### src/rtl/cpu_types_pkg.sv
// Shared CPU-side types for the RAM arbiter: bus word, RAM handshake state,
// arbiter FSM states and the fixed requester slot numbering.
package cpu_types_pkg;

    typedef logic [31:0] word_t;

    typedef enum logic [1:0] {
        FREE   = 2'd0,
        BUSY   = 2'd1,
        ACCESS = 2'd2,
        ERROR  = 2'd3
    } ramstate_t;

    typedef enum logic {
        ARB = 1'b0,
        OWN = 1'b1
    } arb_state_t;

    // Even slots are instruction ports, odd slots data ports; slot/2 is the CPU.
    localparam logic [1:0] SLOT_I0 = 2'd0;
    localparam logic [1:0] SLOT_D0 = 2'd1;
    localparam logic [1:0] SLOT_I1 = 2'd2;
    localparam logic [1:0] SLOT_D1 = 2'd3;

    localparam logic [1:0] PTR_RESET = SLOT_D1;

    function automatic logic slotIsData(input logic [1:0] slot);
        return slot[0];
    endfunction

    function automatic logic slotCpu(input logic [1:0] slot);
        return slot[1];
    endfunction

endpackage

### src/rtl/ram_arbiter_if.sv
// CPU-facing and RAM-facing signals of the arbiter, bundled with a slave
// modport for the arbiter and a master modport for whatever drives it.
interface ram_arbiter_if #(
    parameter int CPUS = 2
);
    import cpu_types_pkg::*;

    logic [CPUS-1:0] iREN;
    word_t           iaddr [CPUS];
    logic [CPUS-1:0] dREN;
    logic [CPUS-1:0] dWEN;
    word_t           daddr [CPUS];
    word_t           dstore[CPUS];
    logic [CPUS-1:0] iwait;
    logic [CPUS-1:0] dwait;
    word_t           iload [CPUS];
    word_t           dload [CPUS];

    logic            ramREN;
    logic            ramWEN;
    word_t           ramaddr;
    word_t           ramstore;
    word_t           ramload;
    ramstate_t       ramstate;

    logic            gnt_valid;
    logic [1:0]      gnt_id;

    modport slave (
        input  iREN, iaddr, dREN, dWEN, daddr, dstore, ramload, ramstate,
        output iwait, dwait, iload, dload, ramREN, ramWEN, ramaddr, ramstore,
               gnt_valid, gnt_id
    );

    modport master (
        output iREN, iaddr, dREN, dWEN, daddr, dstore, ramload, ramstate,
        input  iwait, dwait, iload, dload, ramREN, ramWEN, ramaddr, ramstore,
               gnt_valid, gnt_id
    );

endinterface

### src/rtl/ram_arbiter_rr_pick.sv
// Round-robin picker: first asserted request scanning ptr+1, ptr+2, ... mod 4.
module rr_pick (
    input  logic [3:0] i_req,
    input  logic [1:0] i_ptr,
    output logic       o_valid,
    output logic [1:0] o_idx
);

    logic [1:0] w_cand;

    // Walk from the lowest priority (ptr itself) up, so the nearest hit overwrites.
    always_comb begin
        o_valid = 1'b0;
        o_idx   = i_ptr;
        w_cand  = i_ptr;
        for (int k = 4; k >= 1; k--) begin
            w_cand = i_ptr + 2'(k);
            if (i_req[w_cand]) begin
                o_valid = 1'b1;
                o_idx   = w_cand;
            end
        end
    end

endmodule

### src/rtl/ram_arbiter.sv
// Shares one RAM port between the I and D ports of two CPUs: a one-cycle
// arbitration state followed by an ownership state that forwards the winner.
module ram_arbiter
    import cpu_types_pkg::*;
#(
    parameter int CPUS = 2
) (
    input  logic          CLK,
    input  logic          nRST,
    ram_arbiter_if.slave  bus
);

    arb_state_t r_state;
    arb_state_t w_nextState;
    logic [1:0] r_ptr;
    logic [1:0] w_nextPtr;
    logic [1:0] r_owner;
    logic [1:0] w_nextOwner;

    logic [3:0] w_req;
    logic       w_pickValid;
    logic [1:0] w_pickIdx;
    logic       w_ownerCpu;
    logic       w_ownerData;
    logic       w_ownerReq;
    logic       w_ownerWrite;

    for (genvar c = 0; c < CPUS; c++) begin : g_req
        assign w_req[2*c]   = bus.iREN[c];
        assign w_req[2*c+1] = bus.dREN[c] | bus.dWEN[c];
    end

    rr_pick u_pick (
        .i_req   (w_req),
        .i_ptr   (r_ptr),
        .o_valid (w_pickValid),
        .o_idx   (w_pickIdx)
    );

    // A data slot with both strobes high is a write.
    assign w_ownerCpu   = slotCpu(r_owner);
    assign w_ownerData  = slotIsData(r_owner);
    assign w_ownerReq   = w_req[r_owner];
    assign w_ownerWrite = w_ownerData & bus.dWEN[w_ownerCpu];

    always_ff @(posedge CLK or negedge nRST) begin
        if (!nRST) begin
            r_state <= ARB;
            r_ptr   <= PTR_RESET;
            r_owner <= SLOT_I0;
        end else begin
            r_state <= w_nextState;
            r_ptr   <= w_nextPtr;
            r_owner <= w_nextOwner;
        end
    end

    always_comb begin
        w_nextState   = r_state;
        w_nextPtr     = r_ptr;
        w_nextOwner   = r_owner;
        bus.iwait     = '1;
        bus.dwait     = '1;
        for (int c = 0; c < CPUS; c++) begin
            bus.iload[c] = '0;
            bus.dload[c] = '0;
        end
        bus.ramREN    = 1'b0;
        bus.ramWEN    = 1'b0;
        bus.ramaddr   = '0;
        bus.ramstore  = '0;
        bus.gnt_valid = 1'b0;
        bus.gnt_id    = '0;

        unique case (r_state)
            ARB: begin
                if (w_pickValid) begin
                    w_nextOwner = w_pickIdx;
                    w_nextState = OWN;
                end
            end
            OWN: begin
                bus.gnt_valid = 1'b1;
                bus.gnt_id    = r_owner;
                // An owner that drops its request aborts; the pointer stays put.
                if (!w_ownerReq) begin
                    w_nextState = ARB;
                end else begin
                    bus.ramWEN   = w_ownerWrite;
                    bus.ramREN   = ~w_ownerWrite;
                    bus.ramaddr  = w_ownerData ? bus.daddr[w_ownerCpu]
                                               : bus.iaddr[w_ownerCpu];
                    bus.ramstore = w_ownerData ? bus.dstore[w_ownerCpu] : '0;
                    if (bus.ramstate == ACCESS) begin
                        if (w_ownerData) begin
                            bus.dwait[w_ownerCpu] = 1'b0;
                        end else begin
                            bus.iwait[w_ownerCpu] = 1'b0;
                        end
                        if (!w_ownerWrite) begin
                            if (w_ownerData) begin
                                bus.dload[w_ownerCpu] = bus.ramload;
                            end else begin
                                bus.iload[w_ownerCpu] = bus.ramload;
                            end
                        end
                        w_nextPtr   = r_owner;
                        w_nextState = ARB;
                    end
                end
            end
            default: w_nextState = ARB;
        endcase
    end

endmodule
### src/flat_wrapper.sv
// flat-port wrapper written by rule: the top's interface ports become plain ports
module ram_arbiter_flat import cpu_types_pkg::*;
#(
    parameter int CPUS = 2
)
  (CLK, nRST, bus_iREN, bus_iaddr, bus_dREN, bus_dWEN, bus_daddr, bus_dstore, bus_ramload, bus_ramstate, bus_iwait, bus_dwait, bus_iload, bus_dload, bus_ramREN, bus_ramWEN, bus_ramaddr, bus_ramstore, bus_gnt_valid, bus_gnt_id);
  ram_arbiter_if #(.CPUS(CPUS)) bus_i ();
  input  logic CLK;
  input  logic nRST;
  input wire logic [$bits(bus_i.iREN)-1:0] bus_iREN;
  input wire logic [$bits(bus_i.iaddr)-1:0] bus_iaddr;
  input wire logic [$bits(bus_i.dREN)-1:0] bus_dREN;
  input wire logic [$bits(bus_i.dWEN)-1:0] bus_dWEN;
  input wire logic [$bits(bus_i.daddr)-1:0] bus_daddr;
  input wire logic [$bits(bus_i.dstore)-1:0] bus_dstore;
  input wire logic [$bits(bus_i.ramload)-1:0] bus_ramload;
  input wire logic [$bits(bus_i.ramstate)-1:0] bus_ramstate;
  output wire logic [$bits(bus_i.iwait)-1:0] bus_iwait;
  output wire logic [$bits(bus_i.dwait)-1:0] bus_dwait;
  output wire logic [$bits(bus_i.iload)-1:0] bus_iload;
  output wire logic [$bits(bus_i.dload)-1:0] bus_dload;
  output wire logic [$bits(bus_i.ramREN)-1:0] bus_ramREN;
  output wire logic [$bits(bus_i.ramWEN)-1:0] bus_ramWEN;
  output wire logic [$bits(bus_i.ramaddr)-1:0] bus_ramaddr;
  output wire logic [$bits(bus_i.ramstore)-1:0] bus_ramstore;
  output wire logic [$bits(bus_i.gnt_valid)-1:0] bus_gnt_valid;
  output wire logic [$bits(bus_i.gnt_id)-1:0] bus_gnt_id;
  assign bus_i.iREN = bus_iREN;
  assign bus_i.iaddr = {>>{bus_iaddr}};
  assign bus_i.dREN = bus_dREN;
  assign bus_i.dWEN = bus_dWEN;
  assign bus_i.daddr = {>>{bus_daddr}};
  assign bus_i.dstore = {>>{bus_dstore}};
  assign bus_i.ramload = bus_ramload;
  assign bus_i.ramstate = bus_ramstate;
  assign bus_iwait = bus_i.iwait;
  assign bus_dwait = bus_i.dwait;
  assign bus_iload = {>>{bus_i.iload}};
  assign bus_dload = {>>{bus_i.dload}};
  assign bus_ramREN = bus_i.ramREN;
  assign bus_ramWEN = bus_i.ramWEN;
  assign bus_ramaddr = bus_i.ramaddr;
  assign bus_ramstore = bus_i.ramstore;
  assign bus_gnt_valid = bus_i.gnt_valid;
  assign bus_gnt_id = bus_i.gnt_id;
  ram_arbiter #(.CPUS(CPUS)) u_core (.CLK(CLK), .nRST(nRST), .bus(bus_i));
endmodule
### config.mk
export PLATFORM = asap7
export DESIGN_NAME = ram_arbiter_flat
export DESIGN_NICKNAME = d
export VERILOG_FILES = /design/src/rtl/cpu_types_pkg.sv /design/src/rtl/ram_arbiter_if.sv /design/src/rtl/ram_arbiter_rr_pick.sv /design/src/rtl/ram_arbiter.sv /design/src/flat_wrapper.sv
export SDC_FILE = /design/constraint.sdc
export NUM_CORES = 1
export LEC_CHECK = 0
export BUFFER_PORTS_ARGS = -buffer_cell BUFx2_ASAP7_75t_R
export CAP_MARGIN = 25
export CORE_MARGIN = 3
export CORE_UTILIZATION = 35
export CORNER = WC
export DETAILED_ROUTE_END_ITERATION = 16
export PLACE_DENSITY = 0.78
export SKIP_CTS_REPAIR_TIMING = 1
export SLEW_MARGIN = 20
export SYNTH_ARGS = -nofsm -noshare
export SYNTH_HDL_FRONTEND = slang
export SYNTH_SLANG_ARGS = --single-unit
### constraint.sdc
# times in ps, capacitances in fF
create_clock -name CLK -period 500 [get_ports CLK]
set_input_delay 25 -clock CLK [delete_from_list [all_inputs] [get_ports CLK]]
set_output_delay 25 -clock CLK [all_outputs]
set_load 0.5 [all_outputs]
==> summary.md, run 1 <==
| Metric | Value |
|---|---|
| TNS Setup | `-694 ps` |
| Placer congestion estimate | `0.584` |
| Post-route ant nets | `0` |
| Commonest non-fill, non-tap cell in the layout | `BUFx2` |
| CTS tree | `done` |
| Setup WS post-layout | `-21.6 ps` |
| Core area | `146 um2` |
| Die H | `18.3 um` |
| Synthesized area per cell | `0.0928 um2` |
| Status | `finished with violations` |
| Commonest register cell after synthesis | `DFFASRHQNx1` |
| First-pass GRT wire length | `4.18 mm` |
| Area of the die | `335 um2` |
| Max cap viols | `0` |
| Crit-path leading delay family | `buffers and inverters` |
| Grt ovf | `0` |
| Net switching power | `0.229 mW` |
| Net Sw Frac | `42.0%` |
| Nets@finish | `1188` |
| Largest stage delay, worst path | `97 ps` |
| Initial Util | `36.4%` |
| Yosys cell types | `27` |
| Leading cell types in the layout, fill and taps excluded | `BUFx2, AND2x2, AO21x1` |
| Final hold slack | `1.61 ps` |
| CTS buffer count | `3` |
| Clock share of power | `2.5%` |
| Die X | `18.3 um` |
| Pre-CTS setup slack | `11.1 ps` |
| Yosys reg bits | `5` |
| Vias in the first global route | `6157` |
| CTS max path bufs | `2` |
| Seq/Total Area, Yosys | `3.58%` |
| Internal Power | `0.316 mW` |
| Reg2reg end | `u_core.r_ptr[0]` |
| Worst EP required | `475 ps` |
| Worst slew pin tran | `172 ps` |
| Unrepaired setup endpoints after global routing | `true` |
| CTS clk-pin slew, worst paths | `17 ps` |
| Violated checks | `setup timing` |
| I/O pins | `435` |
| DP Wirelength | `2.73 mm` |
| Startpoint type of the worst setup path | `flop` |
| Crit-path cells | `BUFx3 > BUFx5 > AND2x2 > AO21x1 > OR2x2 > OA211x2 > BUFx2` |
| Critical Path AT | `497 ps` |
| Max IR drop VDD | `0.00196 V` |
| Combinational group share of total power | `93.3%` |
| Synth async-reset ratio | `100%` |
| Fmax | `1.92 GHz` |
| Slew HR | `46.4%` |
| Register Area | `1.90 um2` |
| Via count | `6728` |
| R2r startpoint | `u_core.r_owner[0]` |
| Multi-input logic area | `44.4 um2` |
| CTS Sinks | `5` |
| Warnings, synthesis | `1` |
| Crit-path slowest cell | `DFFASRHQNx1` |
| Maximum net fanout on the critical path | `52` |
| Via density | `6.46` |
| Number of fill cells | `835` |
| Leakage | `1640 nW` |
| Period minus WS final | `522 ps` |
| Fraction of layout cells with a size suffix above 1 | `81.1%` |
| WL final | `3.21 mm` |
| Power Dens Cells | `6260 nW/um2` |
| Layout area overhead | `64.7%` |
| Final worst-path cycle share | `104%` |
| Reg2reg path depth | `6` |
| Largest net degree at the start of global routing | `69` |
| DR WL/cell | `3.08 um` |
| Worst hold path type | `in -> async` |
| Clock Skew | `1.30 ps` |
| Hold Vio Cnt, Final | `0` |
| Htree depth | `1` |
| Worst setup EP type | `output pin` |
| Mapped cell area | `53.0 um2` |
| I/O Buffers | `434` |
| Max Slew Vio Count | `0` |
| 1st-iter DRT viols | `123` |
| WS Path Type | `reg -> out` |
| Reg2Reg Setup Slack | `88 ps` |
| Buf/Inv on CP | `3` |
| Ant. Diodes | `0` |
| Num rows | `44` |
| Final setup violation count | `91` |
| Worst skew pair latency | `64 ps` |
| Tot Pwr | `0.547 mW` |
| Clock Tree Root | `BUFx4` |
| Cells after Synth | `571` |
| GRT Total Usage | `10.3%` |
| DRC | `0` |
| Flop pwr share | `4.2%` |
| Drt first pass iters | `3` |
synth_stat cells, drive strengths merged, types with 3 or more instances:
cell type  number  share of area [%]
NAND2           3               0.50
AND2          229                 40
OA21            6                1.2
OR2            34                5.6
AO21          103                 17
BUF            86                 13
INV            13                1.1
OA211          33                7.3
NOR2            8                1.3
DFFASRHQN       5                3.6
OR3             4               0.66
AND3           36                5.9
worst max path at each step:
stage / from / to / cells after the start
3_3_place_gp: u_core.r_owner[0] / bus_dload[45] / 7
5_1_grt: u_core.r_owner[0] / bus_ramaddr[5] / 7
2_1_floorplan: u_core.r_owner[0] / bus_dload[33] / 8
4_1_cts: u_core.r_owner[0] / bus_dload[63] / 7
6_report: u_core.r_owner[0] / bus_ramaddr[12] / 7
3_5_place_dp: u_core.r_owner[0] / bus_dload[63] / 7
stage by stage:
stage / cell area (um2) / std cells / util [%]
2_1_floorplan: 53.2 / 575 / -
3_3_place_gp: 82.2 / 1028 / 56.5
3_5_place_dp: 82.2 / 1028 / 56.5
4_1_cts: 82.6 / 1032 / 56.7
5_1_grt: 87.3 / 1041 / 59.9
6_report: 87.3 / 1041 / 59.9
routing by layer:
layer	global-route usage [%]	share of wire (%)	wire [um]	vias up
M7	0	0	0	-
M6	0	0	0	0
M5	8.84	14	458	0
M4	13.2	23	740	247
M3	15.7	37	1170	651
M2	15.0	26	836	3223
M1	-	-	-	2607
flip-flops by register name (all words and copies together) (netlist names):
register	cells
u_core.r_state	1
u_core.r_ptr	2
u_core.r_owner	2
cells by family after synthesis:
group | count (synthesis) | share of synthesized area (%)
compound gates | 148 | 27.1
other cells | 1 | 0.0825
simple gates | 318 | 55.3
buf+inv | 99 | 13.9
flops | 5 | 3.58
tightest hold or removal path, cell delays in order:
cell   delay (ps)
BUFx2          20
BUFx2          23
BUFx2          35
final cells by class:
cell class	count	share of cell area (%)
clock buffers	4	0.434
flip-flops and latches	5	2.17
repair buffers	460	42.6
tie cells	5	0.251
multi-input cells	466	50.9
well taps	88	2.94
inverters	13	0.735
power groups by stage:
stage	clock (mW)	sequential (mW)	combinational, mW
finish	0.0135	0.0229	0.510
global route	0.0142	0.0234	0.539
CTS	0.0137	0.0234	0.500
detailed placement	0	0.0236	0.499
global placement	0	0.0235	0.497
floorplan	0	0.0213	0.416
(Power assumes the default switching activity.)
==> run 2: changes to the inputs <==
- CORE_ASPECT_RATIO: not set -> 0.75
- SYNTH_HIERARCHICAL: not set -> 1
- SYNTH_MINIMUM_KEEP_SIZE: not set -> 0
==> run 2 against run 1 <==
  * The run still ends with setup timing unresolved
  * Clock power increased by 44%
  * Total power increased by 16%
  * Sequential share of layout area about the same
  * Core utilization about the same
  * Final area decreased by 1.1%
  * Sequential power decreased by 4%
  * Critical path depth unchanged
  * First-iteration DRC count increased by 98%
  * Largest cell class unchanged
  * Largest power group unchanged
==> summary.md, run 2 <==
| Metric | Value |
|---|---|
| Status | `finished with violations` |
| Violated checks | `setup timing` |
| DP Area | `80.6 um2 (-2.0%)` |
| Warnings, synthesis | `34 (+33)` |
| Clock Tree Root | `BUFx4` |
| Post-synth top area share | `30.3% (-4.2 points)` |
| DP Wirelength | `2.73 mm (about the same)` |
| Final setup violation count | `149 (+64%)` |
| Hold Vio Cnt, Final | `0 (unchanged)` |
| Max cap viols | `0 (unchanged)` |
| Period minus WS final | `551 ps (+29.4 ps)` |
| Cells after Synth | `572 (+0.18%)` |
| Setup WS post-layout | `-51.0 ps (-29.4 ps)` |
| Layout area overhead | `66.1%` |
| Leading cell types in the layout, fill and taps excluded | `BUFx2, AND2x2, AO21x1` |
| Nets@finish | `1201 (+1.1%)` |
| Worst hold path type | `in -> reg` |
| Vias in the first global route | `6251 (+1.5%)` |
| Reg2Reg Setup Slack | `42 ps (-47 ps)` |
| Worst EP required | `475 ps (about the same)` |
| Drt first pass iters | `4 (+1)` |
| I/O pins | `435 (unchanged)` |
| Synth area leader | `AND2x2` |
| GRT Total Usage | `10.5% (+0.12 points)` |
| Largest net degree at the start of global routing | `88 (+28%)` |
| Initial Util | `36.1% (-0.31 points)` |
| M2 wire length | `889 um (+6.3%)` |
| Yosys cell types | `26 (-3.7%)` |
| M3 wire len | `1.15 mm (-2.2%)` |
| Post-layout util | `59.9% (about the same)` |
| CTS buffer count | `3 (unchanged)` |
| DRC | `0 (unchanged)` |
| Unrepaired setup endpoints after global routing | `true` |
| WL final | `3.28 mm (+2.1%)` |
| Register Area | `1.90 um2 (unchanged)` |
| M4 wire len | `793 um (+7.2%)` |
| Multi-input logic area | `43.2 um2 (-2.7%)` |
| Leakage | `1490 nW (-9.3%)` |
| Fin cells | `1042 (+0.096%)` |
| Ant. Diodes | `0 (unchanged)` |
| Hold Startpoint | `bus_ramstate[1]` |
| 1st-iter DRT viols | `243 (+98%)` |
| Max Slew Vio Count | `0 (unchanged)` |
| Reg2reg end | `u_core/r_ptr[0]` |
| First-pass GRT wire length | `4.23 mm (+1.0%)` |
| Grt ovf | `0 (unchanged)` |
| Worst skew pair latency | `66 ps (+3 ps)` |
| Commonest non-fill, non-tap cell in the layout | `BUFx2` |
| Synth top cells by count | `AND2x2, AO21x1, BUFx2, AND3x1` |
| Core area | `144 um2 (-1.1%)` |
| Clock Skew | `3.07 ps (+1.77 ps)` |
| CTS clk-pin slew, worst paths | `19 ps (+3 ps)` |
| Yosys reg bits | `5 (unchanged)` |
| CTS max path bufs | `2 (unchanged)` |
| Synth async-reset ratio | `100% (unchanged)` |
| Area of the die | `332 um2 (-0.85%)` |
| Die X | `20.1 um (+9.6%)` |
| Fin area | `86.3 um2 (-1.1%)` |
| Num rows | `38 (-14%)` |
| DR WL/cell | `3.14 um (+2.0%)` |
| Final worst-path cycle share | `110% (+5.9 points)` |
| Htree depth | `1 (unchanged)` |
| CTS tree | `done` |
| I/O Buffers | `434 (unchanged)` |
| Number of fill cells | `800 (-4.2%)` |
| Fraction of layout cells with a size suffix above 1 | `77.0% (-4.1 points)` |
| Startpoint type of the worst setup path | `flop` |
| Slew HR | `23.4% (-23 points)` |
| Top Registers | `u_core/r_owner (2), u_core/r_ptr (2), u_core/r_state (1)` |
| Maximum net fanout on the critical path | `87 (+67%)` |
| Post-route ant nets | `0 (unchanged)` |
| Commonest register cell after synthesis | `DFFASRHQNx1` |
| Power Dens Cells | `7330 nW/um2 (+17%)` |
| Inst Count DP | `1012 (-1.6%)` |
| Placer congestion estimate | `0.574 (-1.7%)` |
| R2r startpoint | `u_core/r_owner[0]` |
| Via count | `7101 (+5.5%)` |
| CTS Sinks | `5 (unchanged)` |
| Worst hold path cell count | `3` |
| Fmax | `1.82 GHz (-5.3%)` |
| Seq/Total Area, Yosys | `3.65% (+0.070 points)` |
| Largest cells by area after synthesis | `AND2x2, AO21x1, AND3x1, BUFx2, OA211x2` |
| Max IR drop VDD | `0.00410 V (+110%)` |
| Critical Path AT | `526 ps (+29 ps)` |
| Mapped cell area | `52.0 um2 (-1.9%)` |
| Worst slew pin tran | `245 ps (+73.3 ps)` |
| WS Path Type | `reg -> out` |
| Count leader, synth | `AND2x2` |
| Worst setup EP type | `output pin` |
| Hold path endpoint | `u_core/r_state` |
| Via density | `6.81 (+5.4%)` |
| Synthesized area per cell | `0.0909 um2 (-2.1%)` |
| Reg2reg path depth | `7 (+1)` |
| Die H | `16.6 um (-9.6%)` |
==> run 2: layout make-up <==
type | instances | share of cell area [%]
flip-flops and latches | 5 | 2.20
repair buffers | 473 | 43.7
multi-input cells | 468 | 50.1
tie cells | 5 | 0.253
well taps | 76 | 2.57
clock buffers | 4 | 0.591
inverters | 11 | 0.675
==> run 2: cells by family (layout without fill, tap and decap cells) <==
group | after synthesis | after routing | synth area share, %
buffers and inverters | 102 | 488 | 14.4
flip-flops | 5 | 5 | 3.65
AND/OR/NAND/NOR | 320 | 324 | 55.0
AO/OA/AOI/OAI | 144 | 144 | 26.9
other | 1 | 5 | 0.0842
==> run 2: worst max-delay path, cell delays in order (launching register included) <==
cell,delay (ps)
DFFASRHQNx1,92
BUFx2,46
INVx4,17
BUFx10,44
AO21x1,67
OR2x2,35
OA211x2,53
BUFx2,32
==> run 2: per-layer routing <==
metal / vias up / part of all wire (%) / track usage, %
M3: 746 / 35 / 15.6
M2: 3383 / 27 / 16.2
M4: 256 / 24 / 12.6
M5: 6 / 14 / 8.87
M6: 4 / 0 / 0
M7: - / 0 / 0
M1: 2706 / - / -
==> run 2: worst max path at each step <==
stage | start | endpoint | slack, ps | depth (start not counted)
2_1_floorplan | u_core/r_owner[0] | bus_ramaddr[28] | 61 | 7
3_3_place_gp | u_core/r_owner[0] | bus_dload[36] | 8 | 7
3_5_place_dp | u_core/r_owner[0] | bus_dload[35] | -1 | 7
4_1_cts | u_core/r_owner[0] | bus_dload[43] | -77 | 7
5_1_grt | u_core/r_owner[0] | bus_dload[14] | -41 | 8
6_report | u_core/r_owner[0] | bus_ramaddr[1] | -51 | 7
==> run 2: stage by stage <==
step           TNS [ps]  hold slack, ps  total power, mW  setup WS (ps)
2_1_floorplan         0           -17.8            0.451           61.0
3_3_place_gp          0            24.0            0.539           7.79
3_5_place_dp      -6.74            24.2            0.541          -1.19
4_1_cts           -6832           -46.7            0.561          -77.0
5_1_grt           -4438            3.09            0.662          -41.0
6_report          -3046            3.15            0.633          -51.0
==> run 2: power by group <==
part           internal, mW  total [mW]  switching [mW]  leakage (nW)
sequential           0.0168      0.0220         0.00514          12.6
clock                0.0149      0.0194         0.00451          9.19
combinational         0.335       0.592           0.255          1470
total                 0.367       0.633           0.265          1490
==> run 3: changes to the inputs <==
- CAP_MARGIN: 25 -> not set
- HOLD_SLACK_MARGIN: not set -> 12.0
- PLACE_DENSITY: 0.78 -> 0.86
==> run 3 against run 2 <==
  * The run still ends with setup timing unresolved
  * Critical endpoint is now bus_dload[39]
  * Sequential cell count unchanged
  * Clock power decreased by 30%
  * Clock skew decreased by 1.6 ps
  * Critical path type unchanged
==> summary.md, run 3 (synthesis results as in run 2) <==
| Metric | Value |
|---|---|
| WL final | `3.37 mm (+2.8%)` |
| Max cap viols | `0 (unchanged)` |
| Maximum net fanout on the critical path | `10 (-89%)` |
| Final worst-path cycle share | `104% (-6.7 points)` |
| CTS clk-pin slew, worst paths | `17 ps (-3 ps)` |
| Grt ovf | `0 (unchanged)` |
| CTS Sinks | `5 (unchanged)` |
| Die X | `20.1 um (unchanged)` |
| Inst Count DP | `1011 (-0.099%)` |
| Htree depth | `1 (unchanged)` |
| Num rows | `38 (unchanged)` |
| WS Path Type | `reg -> out` |
| Leakage | `1460 nW (-1.9%)` |
| Reg2Reg Setup Slack | `47 ps (+5 ps)` |
| Top Registers | `u_core/r_owner (2), u_core/r_ptr (2), u_core/r_state (1)` |
| Largest net degree at the start of global routing | `92 (+4.5%)` |
| Initial Util | `36.1% (unchanged)` |
| Status | `finished with violations` |
| Worst hold path cell count | `4 (+1)` |
| Fin area | `86.2 um2 (-0.12%)` |
| Fmax | `1.93 GHz (+6.4%)` |
| Number of fill cells | `784 (-2.0%)` |
| Ant. Diodes | `0 (unchanged)` |
| Clock Skew | `1.45 ps (-1.62 ps)` |
| Post-route ant nets | `0 (unchanged)` |
| Max IR drop VDD | `0.00331 V (-19%)` |
| Via count | `7204 (+1.5%)` |
| Critical Path AT | `493 ps (-33 ps)` |
| Nets@finish | `1202 (+0.083%)` |
| Placer congestion estimate | `0.586 (+2.0%)` |
| 1st-iter DRT viols | `296 (+22%)` |
| Crit path from | `u_core/r_owner[0]` |
| Fraction of layout cells with a size suffix above 1 | `76.9% (-0.080 points)` |
| Pre-CTS setup slack | `-7.02 ps (-5.83 ps)` |
| CTS buffer count | `3 (unchanged)` |
| Vias in the first global route | `6466 (+3.4%)` |
| Leading cell types in the layout, fill and taps excluded | `BUFx2, AND2x2, AO21x1` |
| Die H | `16.6 um (unchanged)` |
| Hold Startpoint | `bus_ramstate[0]` |
| Reg2reg path depth | `8 (+1)` |
| Max Slew Vio Count | `0 (unchanged)` |
| GRT Total Usage | `10.7% (+0.23 points)` |
| Fin cells | `1043 (+0.096%)` |
| Hold Vio Cnt, Final | `0 (unchanged)` |
| CTS max path bufs | `2 (unchanged)` |
| Layout area overhead | `65.9%` |
| DRC | `0 (unchanged)` |
| Power Dens Cells | `7430 nW/um2 (+1.4%)` |
| DP Area | `80.6 um2 (about the same)` |
| Slew HR | `38.3% (+15 points)` |
| Commonest non-fill, non-tap cell in the layout | `BUFx2` |
| Worst skew pair latency | `64 ps (-3 ps)` |
| Drt first pass iters | `4 (unchanged)` |
| Setup WS post-layout | `-17.7 ps (+33.3 ps)` |
| Via density | `6.91 (+1.4%)` |
| Unrepaired setup endpoints after global routing | `true` |
| First-pass GRT wire length | `4.32 mm (+2.1%)` |
| I/O Buffers | `434 (unchanged)` |
| CTS tree | `done` |
| Worst EP required | `475 ps (about the same)` |
| Clock Tree Root | `BUFx4` |
| Reg2reg end | `u_core/r_ptr[1]` |
| DP Wirelength | `2.82 mm (+3.3%)` |
| Worst hold path type | `in -> reg` |
| Tot Pwr | `0.641 mW (+1.3%)` |
| Area of the die | `332 um2 (unchanged)` |
| Worst setup EP type | `output pin` |
| Period minus WS final | `518 ps (-33.3 ps)` |
| Final hold slack | `21.2 ps (+18.0 ps)` |
| R2r startpoint | `u_core/r_owner[0]` |
| Hold path endpoint | `u_core/r_state` |
| Startpoint type of the worst setup path | `flop` |
| Final setup violation count | `77 (-48%)` |
| Worst slew pin tran | `198 ps (-47.5 ps)` |
| I/O pins | `435 (unchanged)` |
| Core area | `144 um2 (unchanged)` |
| Violated checks | `setup timing` |
| DR WL/cell | `3.23 um (+2.7%)` |
==> run 3: changes by cell type in the layout (fill, tap and decap cells not counted), sizes merged <==
| cell | change |
|---|---|
| AO21 | +1 |
==> run 3: metrics by stage <==
step	util [%]	setup TNS, ps
finish	59.9	-601
global route	59.9	-1878
CTS	56.2	-7654
detailed placement	55.9	-105
global placement	55.9	0
floorplan	-	0
==> run 3: worst max-delay path by stage <==
stage | end | cells after the start
floorplan | bus_ramaddr[28] | 7
global placement | bus_dload[42] | 5
detailed placement | bus_dload[37] | 5
CTS | bus_dload[37] | 5
global route | bus_dload[11] | 8
finish | bus_dload[39] | 8
==> run 3: routing by layer <==
metal | GRT usage (%) | wire length, um | up-vias
M4 | 10.3 | 716 | 308
M2 | 16.5 | 852 | 3359
M7 | 0 | 0 | -
M5 | 13.0 | 668 | 8
M6 | 0 | 0 | 8
M3 | 15.0 | 1130 | 811
M1 | - | - | 2710
==> run 3: area by class of cell <==
type | instances | area, um2 | area share, %
Multi-Input combinational cell | 469 | 43.3 | 50.2
Timing Repair Buffer | 473 | 37.6 | 43.7
Tap cell | 76 | 2.22 | 2.57
Sequential cell | 5 | 1.90 | 2.20
Inverter | 11 | 0.569 | 0.659
Clock buffer | 4 | 0.379 | 0.440
Tie cell | 5 | 0.219 | 0.254
==> run 3: power by group <==
group / switching [mW] / total (mW) / internal, mW
Clock: 0.00366 / 0.0135 / 0.00986
Combinational: 0.263 / 0.607 / 0.343
Sequential: 0.00385 / 0.0207 / 0.0168
==> run 3: critical path, cell delays in order (launching register included) <==
cell and delay (ps):
DFFASRHQNx1 87, BUFx3 41, INVx4 18, BUFx2 48
NAND2x1 59, AND4x2 74, BUFx6f 38, AND2x2 32
BUFx2 28
